**config.mk**
```make
export PLATFORM = asap7
export DESIGN_NAME = mips_phase_sequencer_flat
export DESIGN_NICKNAME = d
export VERILOG_FILES = /design/src/rtl/mips_phase_sequencer_if.sv /design/src/rtl/mips_phase_sequencer.sv /design/src/flat_wrapper.sv
export SDC_FILE = /design/constraint.sdc
export NUM_CORES = 1
export LEC_CHECK = 0
export ABC_AREA = 1
export BUFFER_PORTS_ARGS = -buffer_cell BUFx2_ASAP7_75t_R
export CORE_MARGIN = 1.5
export CORE_UTILIZATION = 25
export CORNER = TC
export DETAILED_ROUTE_END_ITERATION = 10
export GPL_TIMING_DRIVEN = 0
export HOLD_SLACK_MARGIN = 3.0
export PLACE_DENSITY_LB_ADDON = 0.2
export SYNTH_ARGS = -nofsm -noshare
export SYNTH_HDL_FRONTEND = slang
export SYNTH_SLANG_ARGS = --single-unit
```
**constraint.sdc**
```tcl
# times in ps, capacitances in fF
create_clock -name clk_i -period 399 [get_ports clk_i]
set_clock_uncertainty 20 [all_clocks]
set_input_delay 19.95 -clock clk_i [delete_from_list [all_inputs] [get_ports clk_i]]
set_output_delay 19.95 -clock clk_i [all_outputs]
set_load 0.5 [all_outputs]
```
**src/rtl/mips_phase_sequencer_if.sv**
```systemverilog
// Run-control bundle between the MIPS phase sequencer (slave) and its controller (master).
interface mips_phase_sequencer_if #(
  parameter int unsigned NUM_PHASES = 4,
  parameter int unsigned CNT_W      = 16
);
  logic                  start;
  logic                  abort;
  logic [31:0]           instruction;
  logic [NUM_PHASES-1:0] phase_en;
  logic                  step_done;
  logic [CNT_W-1:0]      cycle_count;
  logic                  running;
  logic                  halted;
  logic [1:0]            halt_cause;
  logic [4:0]            dump_addr;
  logic                  dump_valid;
  logic                  dump_ready;

  modport master (
    output start, abort, instruction, dump_ready,
    input  phase_en, step_done, cycle_count, running, halted, halt_cause, dump_addr, dump_valid
  );

  modport slave (
    input  start, abort, instruction, dump_ready,
    output phase_en, step_done, cycle_count, running, halted, halt_cause, dump_addr, dump_valid
  );
endinterface

```
**src/rtl/mips_phase_sequencer.sv**
```systemverilog
// Run controller for the MIPS single-cycle core: one-hot phase enables, step counting, halt logic.
// Optional register-dump state enabled by defining MIPS_PHASE_SEQ_DUMP_EN.
module mips_phase_sequencer #(
  parameter int unsigned              NUM_PHASES = 4,
  parameter logic [8*NUM_PHASES-1:0]  PHASE_LENS = {8'd1, 8'd5, 8'd5, 8'd1},
  parameter int unsigned              HALT_NOPS  = 3,
  parameter int unsigned              MAX_CYCLES = 100,
  parameter int unsigned              CNT_W      = 16
) (
  input  logic                  clk_i,
  input  logic                  rst_i,
  mips_phase_sequencer_if.slave seq_if
);

  localparam int unsigned PhW  = (NUM_PHASES > 1) ? $clog2(NUM_PHASES) : 1;
  localparam int unsigned NopW = $clog2(HALT_NOPS + 1);

  typedef enum logic [1:0] {StIdle, StRun, StDump, StHalt} state_e;

  state_e           state_q, state_d;
  logic [PhW-1:0]   phase_q, phase_d;
  logic [7:0]       tick_q, tick_d;
  logic [NopW-1:0]  nops_q, nops_d;
  logic [CNT_W-1:0] cnt_q, cnt_d;
  logic [1:0]       cause_q, cause_d;
  logic [4:0]       addr_q, addr_d;

  logic [7:0]       cur_len;
  logic             last_tick, last_phase, step_end;
  logic [NopW-1:0]  nops_upd;
  logic [CNT_W-1:0] cnt_upd;
  logic             nop_hit, lim_hit, dump_accept;

`ifdef MIPS_PHASE_SEQ_DUMP_EN
  localparam state_e HaltDest = StDump;
  assign dump_accept = (state_q == StDump) && seq_if.dump_ready;
`else
  localparam state_e HaltDest = StHalt;
  logic unused_dump_ready;
  assign dump_accept       = 1'b0;
  assign unused_dump_ready = seq_if.dump_ready;
`endif

  always_comb begin
    cur_len = PHASE_LENS[7:0];
    for (int p = 0; p < int'(NUM_PHASES); p++) begin
      if (phase_q == PhW'(p)) cur_len = PHASE_LENS[8*p +: 8];
    end
  end

  assign last_tick  = (tick_q == cur_len - 8'd1);
  assign last_phase = (phase_q == PhW'(NUM_PHASES - 1));
  assign step_end   = (state_q == StRun) && last_tick && last_phase;

  // Halt decisions look at the counters as they will be after this step completes.
  assign nops_upd = (seq_if.instruction == 32'd0) ? nops_q + NopW'(1) : '0;
  assign cnt_upd  = (&cnt_q) ? cnt_q : cnt_q + CNT_W'(1);
  assign nop_hit  = (nops_upd == NopW'(HALT_NOPS));
  assign lim_hit  = (cnt_upd == CNT_W'(MAX_CYCLES));

  // State register
  always_ff @(posedge clk_i) begin
    if (rst_i) state_q <= StIdle;
    else       state_q <= state_d;
  end

  // Next-state logic
  always_comb begin
    state_d = state_q;
    unique case (state_q)
      StIdle, StHalt: if (seq_if.start) state_d = StRun;
      StRun: begin
        if (seq_if.abort || (step_end && (nop_hit || lim_hit))) state_d = HaltDest;
      end
      StDump: begin
        if (seq_if.abort || (dump_accept && (addr_q == 5'd31))) state_d = StHalt;
      end
      default: state_d = StIdle;
    endcase
  end

  always_comb begin
    phase_d = phase_q;
    tick_d  = tick_q;
    nops_d  = nops_q;
    cnt_d   = cnt_q;
    cause_d = cause_q;
    addr_d  = addr_q;
    unique case (state_q)
      StIdle, StHalt: begin
        if (seq_if.start) begin
          phase_d = '0;
          tick_d  = '0;
          nops_d  = '0;
          cnt_d   = '0;
          cause_d = 2'b00;
          addr_d  = '0;
        end
      end
      StRun: begin
        if (last_tick) begin
          tick_d  = '0;
          phase_d = last_phase ? '0 : phase_q + PhW'(1);
        end else begin
          tick_d = tick_q + 8'd1;
        end
        if (step_end) begin
          cnt_d  = cnt_upd;
          nops_d = nops_upd;
          if (nop_hit)      cause_d = 2'b01;
          else if (lim_hit) cause_d = 2'b10;
        end
        // Abort overrides any cause raised by a coincident step end.
        if (seq_if.abort) cause_d = 2'b11;
      end
      StDump: begin
        if (seq_if.abort)     addr_d = '0;
        else if (dump_accept) addr_d = addr_q + 5'd1;
      end
      default: ;
    endcase
  end

  always_ff @(posedge clk_i) begin
    if (rst_i) begin
      phase_q <= '0;
      tick_q  <= '0;
      nops_q  <= '0;
      cnt_q   <= '0;
      cause_q <= 2'b00;
      addr_q  <= '0;
    end else begin
      phase_q <= phase_d;
      tick_q  <= tick_d;
      nops_q  <= nops_d;
      cnt_q   <= cnt_d;
      cause_q <= cause_d;
      addr_q  <= addr_d;
    end
  end

  // Output logic
  always_comb begin
    seq_if.phase_en    = '0;
    if (state_q == StRun) seq_if.phase_en = NUM_PHASES'(1) << phase_q;
    seq_if.step_done   = step_end;
    seq_if.cycle_count = cnt_q;
    seq_if.running     = (state_q == StRun);
    seq_if.halted      = (state_q == StHalt);
    seq_if.halt_cause  = cause_q;
`ifdef MIPS_PHASE_SEQ_DUMP_EN
    seq_if.dump_addr   = addr_q;
    seq_if.dump_valid  = (state_q == StDump);
`else
    seq_if.dump_addr   = 5'd0;
    seq_if.dump_valid  = 1'b0;
`endif
  end

  a_phase_onehot: assert property (@(posedge clk_i) disable iff (rst_i)
    $onehot0(seq_if.phase_en));

endmodule

```
**src/flat_wrapper.sv**
```systemverilog
// flat-port wrapper written by rule: the top's interface ports become plain ports
module mips_phase_sequencer_flat 
#(
  parameter int unsigned              NUM_PHASES = 4,
  parameter logic [8*NUM_PHASES-1:0]  PHASE_LENS = {8'd1, 8'd5, 8'd5, 8'd1},
  parameter int unsigned              HALT_NOPS  = 3,
  parameter int unsigned              MAX_CYCLES = 100,
  parameter int unsigned              CNT_W      = 16
)
  (clk_i, rst_i, seq_if_start, seq_if_abort, seq_if_instruction, seq_if_dump_ready, seq_if_phase_en, seq_if_step_done, seq_if_cycle_count, seq_if_running, seq_if_halted, seq_if_halt_cause, seq_if_dump_addr, seq_if_dump_valid);
  mips_phase_sequencer_if #(.NUM_PHASES(NUM_PHASES), .CNT_W(CNT_W)) seq_if_i ();
  input  logic clk_i;
  input  logic rst_i;
  input wire logic [$bits(seq_if_i.start)-1:0] seq_if_start;
  input wire logic [$bits(seq_if_i.abort)-1:0] seq_if_abort;
  input wire logic [$bits(seq_if_i.instruction)-1:0] seq_if_instruction;
  input wire logic [$bits(seq_if_i.dump_ready)-1:0] seq_if_dump_ready;
  output wire logic [$bits(seq_if_i.phase_en)-1:0] seq_if_phase_en;
  output wire logic [$bits(seq_if_i.step_done)-1:0] seq_if_step_done;
  output wire logic [$bits(seq_if_i.cycle_count)-1:0] seq_if_cycle_count;
  output wire logic [$bits(seq_if_i.running)-1:0] seq_if_running;
  output wire logic [$bits(seq_if_i.halted)-1:0] seq_if_halted;
  output wire logic [$bits(seq_if_i.halt_cause)-1:0] seq_if_halt_cause;
  output wire logic [$bits(seq_if_i.dump_addr)-1:0] seq_if_dump_addr;
  output wire logic [$bits(seq_if_i.dump_valid)-1:0] seq_if_dump_valid;
  assign seq_if_i.start = seq_if_start;
  assign seq_if_i.abort = seq_if_abort;
  assign seq_if_i.instruction = seq_if_instruction;
  assign seq_if_i.dump_ready = seq_if_dump_ready;
  assign seq_if_phase_en = seq_if_i.phase_en;
  assign seq_if_step_done = seq_if_i.step_done;
  assign seq_if_cycle_count = seq_if_i.cycle_count;
  assign seq_if_running = seq_if_i.running;
  assign seq_if_halted = seq_if_i.halted;
  assign seq_if_halt_cause = seq_if_i.halt_cause;
  assign seq_if_dump_addr = seq_if_i.dump_addr;
  assign seq_if_dump_valid = seq_if_i.dump_valid;
  mips_phase_sequencer #(.NUM_PHASES(NUM_PHASES), .PHASE_LENS(PHASE_LENS), .HALT_NOPS(HALT_NOPS), .MAX_CYCLES(MAX_CYCLES), .CNT_W(CNT_W)) u_core (.clk_i(clk_i), .rst_i(rst_i), .seq_if(seq_if_i));
endmodule
```
==> Yosys cells after proc, flatten, opt, wreduce, memory -nomap -nowiden <==
Index checks and enable logic that the tools add are counted.
{ "classes": {"shifts": 1, "add_sub_neg": 5, "n_mux": 27, "eq_ne": 16, "n_reduce_logical": 15} }
{ "op_table": {"columns": ["cell", "count"], "rows": [
  ["$mux 16", 3],
  ["$logic_not 32->1", 1],
  ["$pmux 16 s2", 1],
  ["$mux 2", 12],
  ["$add 16x1->16 const B", 1],
  ["$eq 16x7->1 const B", 1],
  ["$mux 8", 2],
  ["$pmux 8 s2", 1],
  ["$reduce_and 16->1", 1],
  ["$pmux 2 s2", 3],
  ["$eq 2x2->1 const B", 5],
  ["$mux 3", 3],
  ["$reduce_and 3->1", 3],
  ["$add 8x1->8 const B", 1],
  ["$eq 8x8->1", 1],
  ["$ne 2x1->1 const B", 3],
  ["$pmux 2 s3", 1],
  ["$add 2x1->2 const B", 2],
  ["$eq 2x1->1 const B", 2],
  ["$mux 4", 1],
  ["$ne 2x2->1 const B", 2],
  ["$ne 4x2->1 const B", 1],
  ["$reduce_and 4->1", 1],
  ["$shl 1x2->4 const A", 1],
  ["other kinds (8)", 11]
]} }
{ "totals": {"word_cells": 70, "reg_bits": 32, "out_inout_bits": 31, "input_bits": 37} }

==> Logic depth before layout (Yosys ltp) <==
Gate-level depths: netlist of the first run.
{ "depth": {"word_depth": 12, "depth_mapped": 13, "depth_no_buf": 13} }

==> Worst setup path after synthesis of the first run <==
Ideal clock, no wire load.
{ "synth_timing": {"path_type": "register -> register", "start": "reg u_core.cnt_q[4] (netlist: u_core.seq_if.cycle_count[4])", "end": "reg u_core.cause_q[0] (netlist: u_core.seq_if.halt_cause[0])", "path_stages_with_launch": 14, "required_ps": 357.8, "arrival_time_ps": 309.2, "n_path_buf": 1, "period_less_slack_ps": 350.3, "setup_slack_ps": 48.7, "path_cell_list": "DFFHQNx1 -> NOR2x1 -> NAND2x1 -> NOR2x2 -> NAND2x2 -> BUFx12f -> OAI21x1 -> NOR2x1 -> NAND2x1 -> NOR2x1 -> AOI21x1 -> OAI21x1 -> NAND3x1 -> AOI21x1"} }
{ "synth_between": {"elab_chain_cells": 5} }
{ "synth_rtl": {"columns": ["element", "line_no", "source"], "rows": [
  ["from (decl)", "mips_phase_sequencer.sv:24", "logic [CNT_W-1:0] cnt_q, cnt_d;"],
  ["from (signal assigned)", "mips_phase_sequencer.sv:136", "cnt_q <= cnt_d;"],
  ["$add 16x1->16 / $reduce_and 16->1 (equally long branches)", "mips_phase_sequencer.sv:57", "assign cnt_upd = (&cnt_q) ? cnt_q : cnt_q + CNT_W'(1);"],
  ["$mux 16 *", "mips_phase_sequencer.sv:57", null],
  ["$eq 16x7->1 *", "mips_phase_sequencer.sv:59", "assign lim_hit = (cnt_upd == CNT_W'(MAX_CYCLES));"],
  ["$ne 4x2->1 (no source line) *", null, null],
  ["$reduce_and 4->1 (no source line) *", null, null],
  ["to (signal assigned)", "mips_phase_sequencer.sv:137", "cause_q <= cause_d;"],
  ["to (decl)", "mips_phase_sequencer.sv:25", "logic [1:0] cause_q, cause_d;"]
]} }
Every way passes the cells marked *; elsewhere a longest branch is shown, timed or not.
A chain may end at the register's enable or synchronous reset.

==> Worst setup path in the final report of the first run <==
{ "layout_timing": {"start": "reg u_core.cnt_q[0] (netlist: u_core.seq_if.cycle_count[0])", "end": "reg u_core.cause_q[0] (netlist: u_core.seq_if.halt_cause[0])"} }
The elaborated chain is that of the path after synthesis.

==> results of run 1 <==
[cell families (layout without fill, tap and decap cells)]
family	count (synthesis)	after routing
simple gates	160	160
buf+inv	67	149
compound gates	66	66
flops	32	32
xor+xnor	9	9
other cells	1	6
[how the worst max path moves through the flow]
stage / from / endpoint / slack [ps] / cells past startpoint
floorplan: u_core.seq_if.cycle_count[4] / u_core.seq_if.halt_cause[0] / 49 / 13
global route: u_core.seq_if.cycle_count[0] / u_core.seq_if.halt_cause[0] / 0.7 / 14
global placement: u_core.seq_if.cycle_count[4] / u_core.seq_if.halt_cause[1] / 18 / 13
detailed placement: u_core.seq_if.cycle_count[0] / u_core.seq_if.halt_cause[1] / 20 / 12
CTS: u_core.seq_if.cycle_count[0] / u_core.seq_if.halt_cause[1] / 4 / 13
finish: u_core.seq_if.cycle_count[0] / u_core.seq_if.halt_cause[0] / 16 / 14
[critical path, stage by stage, from the launching register on]
cell	delay [ps]
DFFHQNx1	71
NOR2x2	30
BUFx6f	26
NAND2x2	20
NOR3x2	28
AOI21x1	22
NAND2x1	16
INVx1	13
NAND2x1	12
NOR2x1	16
AOI21x1	14
OAI21x1	31
NAND3x1	16
AOI21x1	14
BUFx2	20
[timing repair]
item | in CTS | in global routing
gates resized for setup | 0 | 5
hold buffers | 8 | 0
setup buffers | 0 | 7
setup endpoints to repair | 0 | 3
hold endpoints to repair | 9 | 0
[registers in the layout (all words and copies together), names as in the netlist]
register / cells
u_core.nops_q: 2
u_core.phase_q: 2
u_core.seq_if.cycle_count: 16
u_core.seq_if.halt_cause: 2
u_core.state_q: 2
u_core.tick_q: 8
[metal layers]
layer / share of wire (%) / track usage, % / vias to the layer above
M1: - / - / 1231
M2: 44 / 10.7 / 1546
M3: 45 / 9.25 / 147
M4: 8.5 / 2.18 / 28
M5: 2.8 / 1.14 / 0
M6: 0 / 0 / 0
M7: 0 / 0 / -
[layout make-up]
| class | count | area, sq um |
|---|---|---|
| multi-input combinational | 235 | 24.2 |
| sequential | 32 | 9.36 |
| fill | 749 | 97.2 |
| tap | 88 | 2.57 |
| inverter | 53 | 2.38 |
| clock buffer | 7 | 0.787 |
| clock inverter | 1 | 0.0729 |
| timing repair buffer | 74 | 5.55 |
| buffer | 14 | 1.22 |
| tie | 6 | 0.262 |
[through the flow]
step	std cells	utilization (%)
2_1_floorplan	340	-
6_report	510	32.3
4_1_cts	503	31.7
3_3_place_gp	487	30.7
5_1_grt	510	32.3
3_5_place_dp	487	30.7
[cells in the final DEF (no fill, tap or decap), types with 2 or more instances in the layout]
cell / count
NAND2x1: 27
BUFx3: 7
BUFx4: 5
INVx2: 4
BUFx2: 80
OAI21x1: 17
NOR2x1: 51
NAND3x1: 9
AND2x2: 32
AO21x1: 23
OA21x2: 6
OR4x1: 9
INVx1: 49
DFFHQNx1: 30
XOR2x2: 8
NOR3x1: 3
OA211x2: 5
AND3x1: 14
AND4x1: 3
OR3x1: 2
TIELOx1: 6
NAND2x2: 4
AOI21x1: 13
DFFHQNx2: 2
NOR2x2: 3
[power breakdown]
part           total, mW  switching [mW]  leakage [nW]  internal [mW]
logic             0.0567          0.0289          36.5         0.0278
registers          0.105         0.00512          7.15          0.100
clock network     0.0728          0.0362          1.05         0.0366
total              0.235          0.0702          44.7          0.165
==> results_tabular.tex, run 1 <==
\begin{tabular}{lr}
\hline
Metric & Value \\
\hline
\multicolumn{2}{l}{\textbf{Status}} \\
\quad Result of the run & complete, no violations \\
\multicolumn{2}{l}{\textbf{Job}} \\
\quad Max-cap violations & 0 \\
\multicolumn{2}{l}{\textbf{Clock network}} \\
\quad Buffer depth of the longest clock path & 2 \\
\quad Clock input transition at the sequential cells of the worst setup and hold paths & 23 ps \\
\quad Clock sink count & 32 \\
\quad Latest clock arrival within the worst-skew pair & 56 ps \\
\quad CTS Root Cell & BUFx4 \\
\quad CTS H-tree depth & 2 \\
\quad Clock tree from TritonCTS & built \\
\quad TritonCTS buffer count & 5 \\
\multicolumn{2}{l}{\textbf{Synth}} \\
\quad Post-synthesis adder-cell area fraction & 0\% \\
\quad Top cell types by occurrence after synthesis & 51 x NOR2x1, 49 x INVx1, 33 x AND2x2 \\
\quad Count of unique library cells instantiated by Yosys & 28 \\
\quad Fraction of synthesis flops using an asynchronous set or reset pin & 0\% \\
\quad Number of cells produced by synthesis & 335 \\
\quad Post-synthesis sequential area ratio & 25.2\% \\
\quad Compound-Gate Fraction of Synth Area & 19.1\% \\
\quad Yosys Warn Count & 1 \\
\quad Most common cell in the netlist & NOR2x1 \\
\quad Simple logic cell fraction of the synthesized area & 41.9\% \\
\quad Area share of the largest cell type after synthesis & 25.2\% \\
\quad Leading register cell type out of synthesis & DFFHQNx1 \\
\quad Yosys reg bits & 32 \\
\quad Post-synthesis xor/xnor area fraction & 3.90\% \\
\quad Leading area contributor after synthesis & DFFHQNx1 \\
\quad Summed instance area of the synthesized netlist & 37.0 sq um \\
\quad Top post-synthesis cells by area & DFFHQNx1 25\%, NOR2x1 12\%, AND2x2 7.8\% \\
\quad Main combinational cell family by area after synthesis & simple AND/OR/NAND/NOR gates \\
\quad Avg Synthesized Cell Area & 0.110 sq um \\
\multicolumn{2}{l}{\textbf{Route}} \\
\quad Routed wl M4 & 77 microns \\
\quad Starting DRT DRC Count & 43 \\
\quad Via density & 5.79 \\
\quad Final routed wirelength across all metal layers & 904 microns \\
\quad M2 wire length & 396 microns \\
\quad Antenna viol nets, final & 0 \\
\quad Drt pass-1 iters & 2 \\
\quad M3 routed wirelength & 405 microns \\
\quad Count of unresolved DRC violations after routing & 0 \\
\quad Number of vias in the routed layout & 2952 \\
\quad Post-detailed-route wirelength per cell & 1.77 microns \\
\multicolumn{2}{l}{\textbf{Global routing}} \\
\quad Residual overflow from global routing & 0 \\
\quad Vias in the first global route & 2821 \\
\quad Total global-route track usage & 4.79\% \\
\quad Wire length of the first global-routing pass & 1400 microns \\
\quad Largest net degree at the start of global routing & 11 \\
\multicolumn{2}{l}{\textbf{Layout}} \\
\quad Design Area, Final & 46.5 sq um \\
\quad Inserted Diodes & 0 \\
\quad Relative area change from synthesis to final layout & 25.6\% \\
\quad Fraction of final layout cells with drive strength greater than 1 & 38.6\% \\
\quad Final layout net count & 458 \\
\multicolumn{2}{l}{\textbf{Power and ir drop}} \\
\quad Worst VDD drop & 1.47 mV \\
\quad Power density over the cells & 5060 nW/um\^{}2 \\
\quad Overall power after layout & 0.235 mW \\
\quad Standby leakage power & 44.7 nW \\
\multicolumn{2}{l}{\textbf{Timing}} \\
\quad Fin. max-slew vios & 0 \\
\quad Min cycle time layout & 383 ps \\
\quad Worst Tran Pin Value & 71.6 ps \\
\quad Period utilization & 96.0\% \\
\quad Final setup slack of the worst path & 15.9 ps \\
\quad Worst hold slack after final layout & 11.5 ps \\
\quad Final count of hold timing violations & 0 \\
\quad Final total negative setup slack & 0 ps \\
\quad Slew Limit Headroom & 77.6\% \\
\quad RSZ-0062 raised after global routing & no \\
\quad Setup violators final & 0 \\
\quad Maximum clock frequency & 2610 MHz \\
\multicolumn{2}{l}{\textbf{Placed design}} \\
\quad IO Port Bufs & 59 \\
\quad Final RePlAce weighted congestion & 0.537 \\
\quad Worst Setup Slack post-DPL & 19.6 ps \\
\quad Placed cell area & 44.1 sq um \\
\quad Total half-perimeter wirelength after legalization and detailed placement & 731 microns \\
\multicolumn{2}{l}{\textbf{Worst setup path}} \\
\quad Worst Reg-to-Reg Cells & 14 \\
\quad Crit. End Element & flip-flop \\
\quad Slack of the worst reg-to-reg path & 16 ps \\
\quad FF-to-FF End & u\_core.seq\_if.halt\_cause[0] \\
\quad Worst setup SP type & flip-flop \\
\quad Worst EP arrival & 409 ps \\
\quad R2R Path Start & u\_core.seq\_if.cycle\_count[0] \\
\quad Kind of critical path & flip-flop to flip-flop \\
\quad Critical Path RT & 425 ps \\
\quad Maximum fanout count along the critical path & 5 \\
\multicolumn{2}{l}{\textbf{Floorplanning}} \\
\quad Core Footprint & 144 sq um \\
\quad Width of the chip & 15.2 microns \\
\quad Ports & 68 \\
\quad Starting utilization of the core area & 25.7\% \\
\quad Die area & 230 sq um \\
\quad Y dimension of the die & 15.2 microns \\
\quad FP Rows & 44 \\
\multicolumn{2}{l}{\textbf{Hold path}} \\
\quad Hold Startpoint & seq\_if\_start \\
\quad Worst min-delay path category & input pin to flip-flop \\
\quad End point of the most critical hold path & u\_core.tick\_q[6] \\
\quad Worst hold path depth & 5 \\
\hline
\end{tabular}
Note: power is estimated with default switching activity, not from simulation.
==> run 2: changes to the inputs <==
- CORE_UTILIZATION: 25 -> 55
==> run 2 against run 1 <==
Against the previous run:
- clock power shrank 20%
- first-iteration DRC count increased by 33%
- final cell count is 7.8% lower
- worst hold slack worse by 4.5 ps
- design area is 4.8% lower
- maximum frequency fell by 0.76%
- register-to-register slack got worse by 3 ps
- largest cell class unchanged
- highest routed layer unchanged
==> results_tabular.tex, run 2 (synthesis gave the netlist of run 1 again) <==
\begin{tabular}{lr}
\hline
Metric & Value \\
\hline
\multicolumn{2}{l}{\textbf{Clock network}} \\
\quad CTS resizes & 0 \\
\quad Buffer depth of the longest clock path & 2 \\
\quad CTS Root Cell & BUFx2 \\
\quad Clock tree from TritonCTS & built \\
\quad Clock sink count & 32 \\
\quad Number of buffers inserted by hold repair at cts & 5 \\
\quad TritonCTS buffer count & 5 \\
\quad Latest clock arrival within the worst-skew pair & 53 ps \\
\quad Clock input transition at the sequential cells of the worst setup and hold paths & 34 ps \\
\quad Post-CTS Repair Setup Buffers & 0 \\
\quad CTS H-tree depth & 2 \\
\multicolumn{2}{l}{\textbf{Worst setup path}} \\
\quad Crit path to & u\_core.seq\_if.halt\_cause[0] \\
\quad Slack of the worst reg-to-reg path & 13 ps \\
\quad Kind of critical path & flip-flop to flip-flop \\
\quad Critical Path RT & 419 ps \\
\quad FF-to-FF End & u\_core.seq\_if.halt\_cause[0] \\
\quad CP Launch Point & u\_core.seq\_if.cycle\_count[4] \\
\quad Maximum fanout count along the critical path & 5 \\
\quad Worst Reg-to-Reg Cells & 13 \\
\quad Worst setup SP type & flip-flop \\
\quad Worst EP arrival & 406 ps \\
\quad Crit. End Element & flip-flop \\
\quad R2R Path Start & u\_core.seq\_if.cycle\_count[4] \\
\multicolumn{2}{l}{\textbf{Route}} \\
\quad Starting DRT DRC Count & 57 \\
\quad M3 routed wirelength & 375 microns \\
\quad Via density & 6.20 \\
\quad M2 wire length & 293 microns \\
\quad Antenna viol nets, final & 0 \\
\quad Final routed wirelength across all metal layers & 783 microns \\
\quad Number of vias in the routed layout & 2914 \\
\quad Routed wl M4 & 70 microns \\
\quad Post-detailed-route wirelength per cell & 1.67 microns \\
\quad Count of unresolved DRC violations after routing & 0 \\
\quad Drt pass-1 iters & 3 \\
\multicolumn{2}{l}{\textbf{Global routing}} \\
\quad Total global-route track usage & 7.92\% \\
\quad Residual overflow from global routing & 0 \\
\quad Wire length of the first global-routing pass & 1270 microns \\
\quad Vias in the first global route & 2829 \\
\quad Largest net degree at the start of global routing & 11 \\
\multicolumn{2}{l}{\textbf{Layout}} \\
\quad Relative area change from synthesis to final layout & 19.6\% \\
\quad Most common library cell in the layout ignoring fill and taps & BUFx2 \\
\quad Final layout net count & 448 \\
\quad Fraction of final layout cells with drive strength greater than 1 & 36.2\% \\
\quad Inserted Diodes & 0 \\
\quad Flip-flop count of the largest register, all copies and words added & 16 \\
\quad Design Area, Final & 44.2 sq um \\
\quad Commonest non-fill, non-tap cells in the layout & 81 x BUFx2, 51 x NOR2x1, 49 x INVx1, 33 x AND2x2, 32 x DFFHQNx1 \\
\multicolumn{2}{l}{\textbf{Timing}} \\
\quad Final total negative setup slack & 0 ps \\
\quad Maximum clock frequency & 2590 MHz \\
\quad Worst hold slack after final layout & 6.96 ps \\
\quad Fin. max-slew vios & 0 \\
\quad Final count of hold timing violations & 0 \\
\quad Period utilization & 96.8\% \\
\quad Setup violators final & 0 \\
\quad RSZ-0062 raised after global routing & no \\
\quad Worst Tran Pin Value & 70.7 ps \\
\quad Slew Limit Headroom & 77.9\% \\
\quad Min cycle time layout & 386 ps \\
\multicolumn{2}{l}{\textbf{Job}} \\
\quad Max-cap violations & 0 \\
\multicolumn{2}{l}{\textbf{Power and ir drop}} \\
\quad Worst VDD drop & 1.87 mV \\
\quad Power density over the cells & 4940 nW/um\^{}2 \\
\quad Standby leakage power & 42.1 nW \\
\multicolumn{2}{l}{\textbf{Floorplanning}} \\
\quad Starting utilization of the core area & 57.9\% \\
\quad Width of the chip & 11.2 microns \\
\quad Ports & 68 \\
\quad FP Rows & 29 \\
\quad Core Footprint & 63.8 sq um \\
\quad Die area & 125 sq um \\
\quad Y dimension of the die & 11.2 microns \\
\multicolumn{2}{l}{\textbf{Placed design}} \\
\quad Final RePlAce weighted congestion & 0.605 \\
\quad Placed cell area & 43.2 sq um \\
\quad Total half-perimeter wirelength after legalization and detailed placement & 648 microns \\
\quad IO Port Bufs & 59 \\
\multicolumn{2}{l}{\textbf{Hold path}} \\
\quad Worst min-delay path category & input pin to flip-flop \\
\multicolumn{2}{l}{\textbf{Status}} \\
\quad Result of the run & complete, no violations \\
\hline
\end{tabular}
==> run 2: cell type report <==
| type | count | area [sq um] |
|---|---|---|
| buffer | 14 | 1.22 |
| inverter | 53 | 2.38 |
| sequential | 32 | 9.33 |
| clock inverter | 1 | 0.0729 |
| multi-input combinational | 235 | 24.0 |
| fill | 384 | 19.6 |
| clock buffer | 7 | 0.598 |
| tap | 58 | 1.69 |
| timing repair buffer | 64 | 4.67 |
| tie | 6 | 0.262 |
==> run 2: worst min path at each step <==
stage | startpoint | to | slack [ps] | cells after the start
4_1_cts | seq_if_start | u_core.tick_q[3] | 7 | 5
2_1_floorplan | rst_i | u_core.seq_if.halt_cause[0] | 23 | 2
3_3_place_gp | rst_i | u_core.seq_if.cycle_count[14] | 28 | 2
6_report | seq_if_start | u_core.tick_q[3] | 7 | 5
3_5_place_dp | rst_i | u_core.seq_if.cycle_count[14] | 29 | 2
5_1_grt | seq_if_start | u_core.tick_q[3] | 6 | 5
==> run 2: layer usage <==
layer	GRT usage [%]	vias up	share of wire (%)
M1	-	1212	-
M7	0	-	0
M3	16.0	170	48
M6	0	0	0
M4	2.78	40	8.9
M5	2.97	0	5.6
M2	16.6	1492	37
==> run 2: power breakdown <==
group	internal, mW	switching, mW
Clock	0.0228	0.0353
Combinational	0.0271	0.0284
Sequential	0.100	0.00504
==> run 2: stage by stage <==
step	power, mW	utilization [%]	setup WS [ps]	std cells
global route	0.226	69.3	2.00	470
floorplan	0.150	-	48.7	340
finish	0.219	69.3	13.0	470
detailed placement	0.164	67.6	20.2	457
CTS	0.219	69.3	17.3	470
global placement	0.163	67.6	25.0	457
==> run 2: critical path, cell delays in order, from the launching register on <==
cell and delay, ps:
DFFHQNx1 81, NOR2x1 33, NAND2x1 27, NOR2x2 21, AND2x2 35, NOR2x1 20
NAND2x1 17, INVx1 13, NAND2x1 12, NOR2x1 17, AOI21x1 14, OAI21x1 30
NAND3x1 17, AOI21x1 14
